`config.mk`:
```
export PLATFORM = ihp-sg13g2
export DESIGN_NAME = mc_col_ctrl_flat
export DESIGN_NICKNAME = d
export VERILOG_FILES = /design/src/rtl/mc_col_if.sv /design/src/rtl/mc_col_ctrl.sv /design/src/flat_wrapper.sv
export SDC_FILE = /design/constraint.sdc
export NUM_CORES = 1
export LEC_CHECK = 0
export ABC_AREA = 1
export CORE_UTILIZATION = 29
export DETAILED_ROUTE_END_ITERATION = 7
export DONT_BUFFER_PORTS = 1
export PLACE_DENSITY = 0.4
export SLEW_MARGIN = 20
export SYNTH_ARGS = -nofsm -noshare
export SYNTH_HDL_FRONTEND = slang
export SYNTH_SLANG_ARGS = --single-unit
```
`constraint.sdc`:
```
create_clock -name clk -period 1.5 [get_ports clk]
set_clock_uncertainty 0.2 [all_clocks]
set_input_delay 0 -clock clk [delete_from_list [all_inputs] [get_ports clk]]
set_output_delay 0 -clock clk [all_outputs]
set_load 0.02 [all_outputs]
```
`src/rtl/mc_col_if.sv`:
```
// Host request/response bundle for the mc column controller.
// Master is the host; slave is the controller.
interface mc_col_if #(
    parameter int ADDR_W = 4,
    parameter int WIDTH  = 8
) ();
    logic              req_valid;
    logic              req_ready;
    logic              req_we;
    logic [ADDR_W-1:0] req_addr;
    logic [WIDTH-1:0]  req_wdata;
    logic              rsp_valid;
    logic [WIDTH-1:0]  rsp_rdata;
    logic              rsp_err;

    modport master (
        output req_valid, req_we, req_addr, req_wdata,
        input  req_ready, rsp_valid, rsp_rdata, rsp_err
    );

    modport slave (
        input  req_valid, req_we, req_addr, req_wdata,
        output req_ready, rsp_valid, rsp_rdata, rsp_err
    );
endinterface

```
`src/rtl/mc_col_ctrl.sv`:
```
// Sequences bitline drive/release and a single wordline pulse for one-word mc array accesses.
// Latency WL_CYC+3 cycles from accept to rsp_valid; one request in flight, req_ready only in IDLE.
module mc_col_ctrl #(
    parameter int ROWS   = 16,
    parameter int ADDR_W = 4,
    parameter int WIDTH  = 8,
    parameter int WL_CYC = 2
) (
    input  logic             clk,
    input  logic             rst_n,
    mc_col_if.slave          host,
    output logic [ROWS-1:0]  wl,
    output logic             bl_oe,
    output logic [WIDTH-1:0] bl_o,
    output logic [WIDTH-1:0] blb_o,
    input  logic [WIDTH-1:0] bl_i,
    input  logic [WIDTH-1:0] blb_i
);
    typedef enum logic [2:0] {IDLE, SETUP, WL_ON, HOLD, DONE} state_t;

    localparam int                CNT_W    = (WL_CYC > 1) ? $clog2(WL_CYC) : 1;
    localparam logic [CNT_W-1:0]  CNT_LAST = CNT_W'(WL_CYC - 1);
    localparam logic [ADDR_W:0]   ROWS_LIM = (ADDR_W + 1)'(ROWS);

    state_t            state, state_nxt;
    logic [CNT_W-1:0]  wl_cnt;
    logic              we_q, rng_q;
    logic [ADDR_W-1:0] addr_q;
    logic [WIDTH-1:0]  wdata_q;
    logic [WIDTH-1:0]  samp_dat;
    logic              samp_err;

    logic              accept, wl_last;
    logic              we_n, rng_n, drive_n;
    logic [ADDR_W-1:0] addr_n;
    logic [WIDTH-1:0]  wdata_n;

    assign accept  = host.req_valid && host.req_ready;
    assign wl_last = (wl_cnt == CNT_LAST);

    always_comb begin
        state_nxt = state;
        case (state)
            IDLE:    if (accept) state_nxt = SETUP;
            SETUP:   state_nxt = WL_ON;
            WL_ON:   if (wl_last) state_nxt = HOLD;
            HOLD:    state_nxt = DONE;
            DONE:    state_nxt = IDLE;
            default: state_nxt = IDLE;
        endcase
    end

    // Operands for the cycle being entered: the live request on the accepting edge, else the latch.
    always_comb begin
        we_n    = accept ? host.req_we    : we_q;
        addr_n  = accept ? host.req_addr  : addr_q;
        wdata_n = accept ? host.req_wdata : wdata_q;
        rng_n   = ({1'b0, addr_n} < ROWS_LIM);
        drive_n = we_n && rng_n &&
                  (state_nxt == SETUP || state_nxt == WL_ON || state_nxt == HOLD);
    end

    always_ff @(posedge clk or negedge rst_n) begin
        if (!rst_n) begin
            state          <= IDLE;
            wl_cnt         <= '0;
            we_q           <= 1'b0;
            rng_q          <= 1'b0;
            addr_q         <= '0;
            wdata_q        <= '0;
            samp_dat       <= '0;
            samp_err       <= 1'b0;
            wl             <= '0;
            bl_oe          <= 1'b0;
            bl_o           <= '0;
            blb_o          <= '0;
            host.req_ready <= 1'b1;
            host.rsp_valid <= 1'b0;
            host.rsp_rdata <= '0;
            host.rsp_err   <= 1'b0;
        end else begin
            state  <= state_nxt;
            wl_cnt <= (state == WL_ON) ? wl_cnt + CNT_W'(1) : '0;
            if (accept) begin
                we_q    <= host.req_we;
                addr_q  <= host.req_addr;
                wdata_q <= host.req_wdata;
                rng_q   <= rng_n;
            end
            host.req_ready <= (state_nxt == IDLE);
            wl    <= (state_nxt == WL_ON && rng_n) ? (ROWS'(1) << addr_n) : '0;
            bl_oe <= drive_n;
            bl_o  <= drive_n ? wdata_n  : '0;
            blb_o <= drive_n ? ~wdata_n : '0;
            // Sense on the edge closing the last wordline cycle, while the cells still drive the pairs.
            if (state == WL_ON && wl_last) begin
                samp_dat <= bl_i;
                samp_err <= |(bl_i ~^ blb_i);
            end
            host.rsp_valid <= (state_nxt == DONE);
            if (state_nxt == DONE) begin
                host.rsp_rdata <= (!we_q && rng_q) ? samp_dat : '0;
                host.rsp_err   <= !rng_q || (!we_q && samp_err);
            end
        end
    end
endmodule

```
`src/flat_wrapper.sv`:
```
// flat-port wrapper written by rule: the top's interface ports become plain ports
module mc_col_ctrl_flat 
#(
    parameter int ROWS   = 16,
    parameter int ADDR_W = 4,
    parameter int WIDTH  = 8,
    parameter int WL_CYC = 2
)
  (clk, rst_n, wl, bl_oe, bl_o, blb_o, bl_i, blb_i, host_req_valid, host_req_we, host_req_addr, host_req_wdata, host_req_ready, host_rsp_valid, host_rsp_rdata, host_rsp_err);
  mc_col_if #(.ADDR_W(ADDR_W), .WIDTH(WIDTH)) host_i ();
  input  logic clk;
  input  logic rst_n;
  output logic [ROWS-1:0] wl;
  output logic bl_oe;
  output logic [WIDTH-1:0] bl_o;
  output logic [WIDTH-1:0] blb_o;
  input  logic [WIDTH-1:0] bl_i;
  input  logic [WIDTH-1:0] blb_i;
  input wire logic [$bits(host_i.req_valid)-1:0] host_req_valid;
  input wire logic [$bits(host_i.req_we)-1:0] host_req_we;
  input wire logic [$bits(host_i.req_addr)-1:0] host_req_addr;
  input wire logic [$bits(host_i.req_wdata)-1:0] host_req_wdata;
  output wire logic [$bits(host_i.req_ready)-1:0] host_req_ready;
  output wire logic [$bits(host_i.rsp_valid)-1:0] host_rsp_valid;
  output wire logic [$bits(host_i.rsp_rdata)-1:0] host_rsp_rdata;
  output wire logic [$bits(host_i.rsp_err)-1:0] host_rsp_err;
  assign host_i.req_valid = host_req_valid;
  assign host_i.req_we = host_req_we;
  assign host_i.req_addr = host_req_addr;
  assign host_i.req_wdata = host_req_wdata;
  assign host_req_ready = host_i.req_ready;
  assign host_rsp_valid = host_i.rsp_valid;
  assign host_rsp_rdata = host_i.rsp_rdata;
  assign host_rsp_err = host_i.rsp_err;
  mc_col_ctrl #(.ROWS(ROWS), .ADDR_W(ADDR_W), .WIDTH(WIDTH), .WL_CYC(WL_CYC)) u_core (.clk(clk), .rst_n(rst_n), .host(host_i), .wl(wl), .bl_oe(bl_oe), .bl_o(bl_o), .blb_o(blb_o), .bl_i(bl_i), .blb_i(blb_i));
endmodule
```
# Word level (Yosys, flattened, before mapping)
# Index checks and enable logic that the tools add are counted.
# classes
bitwise	2
reduce_logical	13
shifts	1
addsub	1
eq_ne	7
mux	11
# ops
cell	count
8-bit two-way mux	4
16-bit two-way mux	1
1-bit by 4-bit << shifter with 16-bit output, first input constant	1
3-bit by 2-bit equality test with 1-bit output, second input constant	4
3-bit case mux with 4 select lines	1
8-bit NOT	1
8-bit OR reduction	1
8-bit XNOR	1
3-bit by 1-bit equality test with 1-bit output, second input constant	2
3-bit logical NOT	2
3-bit two-way mux	2
1-bit logical AND	5
4-bit two-way mux	1
3-bit equality test, second input constant	1
1-bit logical OR	3
1-bit logical NOT	2
1-bit two-way mux	2
1-bit adder, second input constant	1
# totals
wordCells	51
register_bits	71

# Logic depth before layout (Yosys ltp)
# logic_depth
word_depth	8
depth_mapped	8

# Worst setup path after synthesis
# Ideal clock, no wire load.
# synth_path
kind	reg2reg
startpoint	reg u_core.host.rsp_valid (netlist name)
endpoint	reg u_core.bl_o[0]
path_buffers	2
setup_ps	124
period_less_slack_ps	1225
arrival_time_ps	901
required_time_ps	1176
path_stages_with_launch	8
path_slack_ps	275
cell_sequence	dfrbpq_1 -> inv_1 -> nand4_1 -> buf_4 -> nand2_2 -> nor2_2 -> buf_4 -> nor3_1
# synth_lines
item	line	source
end signal: assignment	mc_col_ctrl.sv:93	bl_o <= drive_n ? wdata_n : '0;
end: declaration	mc_col_ctrl.sv:14	output logic [WIDTH-1:0] bl_o,

==> results.cfg <==
[place]
dp_hpwl_um = 6200
gp_congestion = 0.493
io_buffers = 0
dpl-instance-area_um2 = 5120

[detailed_routing]
wl_um = 9260
dr.pass1.iters = 4
route.metal3.wl_um = 4310
route.detailed.drc = 0
dr.first_iter.drc_count = 63
viasPerCell = 5.49
wl_metal4_um = 11
via_count = 1746
wl_per_cell_um = 29.1
final_antenna_net_count = 0
wl_metal2_um = 4940

[sta]
drv_fanout = 2
hold_viol_final = 0
setup_viol = 0
post-route-period-util_pct = 90.6
hold-worst-slack_ns = 0.0180
tightest_slew_ns = 0.368
max_slew_margin_pct = 85.3
drv_slew = 0
setup_tns_ns = 0
rsz0062_at_grt = false
fmaxAchievable_ghz = 0.736
min_period_ns = 1.36

[yosys]
synth_nets = 277
syn_area_um2 = 5070
synth_cell_types = 21
postSynthAreaPerCell_um2 = 20.7
yosys_warnings = 1
ys_seq_area_share_pct = 67.6
synth-seq-cells = 70
synthCells = 245

[floorplan]
placeableCoreArea_um2 = 16900
start_util_pct = 30.0
die_x_um = 167
ioPinCount = 76
taps = 0
die_h_um = 167
die-area_um2 = 28000
rows = 34

[grt]
track_usage_pct = 4.72
antenna_found_initial = 0
first_global_vias = 1920
grt_max_degree = 71
grt-ovfl-total = 0
grt_pass1_wl_um = 14000

[worst_setup_path]
path_cells = inv_1 -> nand3_1 -> nor2b_1 -> nand3_1 -> dlygate4sd3_1 -> nor2b_1 -> nor2b_1
critPathMaxFanout = 5
cpMostUsedCell = nor2b_1
path_class = flip-flop to flip-flop
crit_slowest_cell = dlygate4sd3_1
cp.required_ns = 1.52
cp-start-kind = flip-flop
worst_ep_arrival_time_ns = 1.38
crit_path_max_incr_delay_ns = 0.39
cp-end-kind = flip-flop

[clock_network]
post_cts.repair.setup_buffers = 0
cts_tree = built
cts_made_buffers = 17
cts.sinks = 70
clock_latency_ns = 0.33
ctsHtreeMaxLevel = 4
cts_root_buf = buf_4
clk_pin_slew_worst_paths_ns = 0.03
clk_path_buf_depth = 2

[power_and_ir_drop]
irDropWorstVdd_uv = 6440
p_seq_share_pct = 59.3
p_int_mw = 4.76
switching_share_pct = 24.8
p_clk_share_pct = 21.5
p_leak_nw = 704
power_density_nw_per_um2 = 1020
p_switching_mw = 1.57
combPwrFrac_pct = 19.3

[layout]
fin_util_pct = 36.8
multi_input_area_um2 = 1410
antenna_cells = 0
design_area_um2 = 6220
drive_above_1_share_pct = 12.3
fillerInstances = 1062
ff_latch_area_um2 = 3430
finish.net_count = 342
syn2layout_area_growth_pct = 22.6

[worst_hold_path]
worst_hold_path_type = input pin to flip-flop

[outcome]
violations = max-fanout violations
status = finished with violations

[flow_run]
maxCapViolCount = 0
[path summary, 6_finish.rpt]
check / cells after the start / slack, ns / start / to
worst max register to register: 7 / 0.14 / u_core.host.rsp_valid / u_core.samp_err
worst min register to register: 1 / 0.07 / u_core.wl_cnt / u_core.wl_cnt
min in group asynchronous: 2 / 0.18 / rst_n / u_core.blb_o[5]
worst max-delay path: 7 / 0.14 / u_core.host.rsp_valid / u_core.samp_err
worst min-delay path: 2 / 0.02 / bl_i[7] / u_core.samp_dat[7]
max in group asynchronous: 2 / 0.88 / rst_n / u_core.samp_dat[6]
[layer usage]
| layer | vias to the layer above | share of wire (%) | global-route usage, % |
|---|---|---|---|
| Metal5 | - | 0 | 0 |
| Metal4 | 0 | 0.12 | 0 |
| Metal3 | 4 | 47 | 7.80 |
| Metal2 | 763 | 53 | 11.5 |
| Metal1 | 979 | - | - |
[cells by family (layout without fill, tap and decap cells)]
logic type | Yosys count | in the layout | share of synthesized area (%)
xor gates and xnor gates | 8 | 8 | 2.29
muxes | 9 | 9 | 3.22
AOI/OAI and AO/OA | 21 | 21 | 3.76
DFF | 70 | 70 | 67.6
buffers and inverters | 34 | 107 | 4.51
and+or+nand+nor | 103 | 103 | 18.6
[state kept, by name, summed over array words and instances, names as in the netlist]
| signal | flops |
|---|---|
| u_core.addr_q | 4 |
| u_core.wdata_q | 8 |
| u_core.host.rsp_err | 1 |
| u_core.bl_oe | 1 |
| u_core.we_q | 1 |
| u_core.state | 2 |
| u_core.blb_o | 8 |
| u_core.host.req_ready | 1 |
| u_core.host.rsp_rdata | 8 |
| u_core.wl_cnt | 1 |
| u_core.samp_err | 1 |
| u_core.wl | 16 |
| u_core.rng_q | 1 |
| u_core.samp_dat | 8 |
| u_core.host.rsp_valid | 1 |
| u_core.bl_o | 8 |
[synth_stat cells, drive strengths merged]
master	count	share of area, %
nand2	22	3.4
nand4	1	0.21
nand3	11	2.0
nor3	17	4.0
buf	7	1.5
dfrbpq	70	68
nor2b	16	2.9
o21ai	21	3.8
xor2	4	1.1
nor2	21	3.4
xnor2	4	1.1
mux2	9	3.2
nand2b	15	2.8
inv	27	3.0
[power groups by stage]
stage / logic (mW) / registers [mW] / clock network (mW)
floorplan: 0.903 / 3.71 / 0
global placement: 1.14 / 3.80 / 0
detailed placement: 1.16 / 3.79 / 0
CTS: 1.21 / 3.78 / 1.41
global route: 1.39 / 3.82 / 1.49
finish: 1.22 / 3.75 / 1.36
[per-stage QoR]
stage	std cells	setup slack, ns	power, mW
after detailed placement	253	0.172	4.96
after global routing	318	0.0558	6.70
after global placement	253	0.218	4.95
after CTS	314	0.0345	6.40
final	318	0.140	6.33
after floorplan	245	0.275	4.62
[layout make-up]
type                       instances  share of cell area, %
multi-input combinational        141                   22.7
clock inverter                    10                  0.875
clock buffer                      17                   6.30
timing repair buffer              53                   12.5
sequential                        70                   55.2
inverter                          27                   2.42
[worst max-delay path: cells and delay by family, from the launching register on]
kind	cells	cell delay [ns]
buffers and inverters	2	0.47
DFF	1	0.23
and+or+nand+nor	5	0.35
[what timing repair did]
action	4_1_cts	5_1_grt
hold buffers	34	7
resized for setup	0	0
endpoints found under the setup margin	0	1
endpoints found under the hold margin	128	74
[cell usage in the layout, fill, tap and decap left out]
cell / Yosys / layout
buf_1: 1 / 12
buf_16: 0 / 1
buf_2: 3 / 2
buf_4: 3 / 1
buf_8: 0 / 17
dfrbpq_1: 70 / 70
dlygate4sd3_1: 0 / 37
inv_1: 25 / 35
inv_2: 2 / 2
mux2_1: 9 / 9
nand2_1: 19 / 19
nand2_2: 3 / 3
nand2b_1: 14 / 14
nand2b_2: 1 / 1
nand3_1: 11 / 11
nand4_1: 1 / 1
nor2_1: 16 / 16
nor2_2: 5 / 5
nor2b_1: 16 / 16
nor3_1: 10 / 10
nor3_2: 7 / 7
o21ai_1: 21 / 21
xnor2_1: 4 / 4
xor2_1: 4 / 4
(Power assumes the default switching activity.)
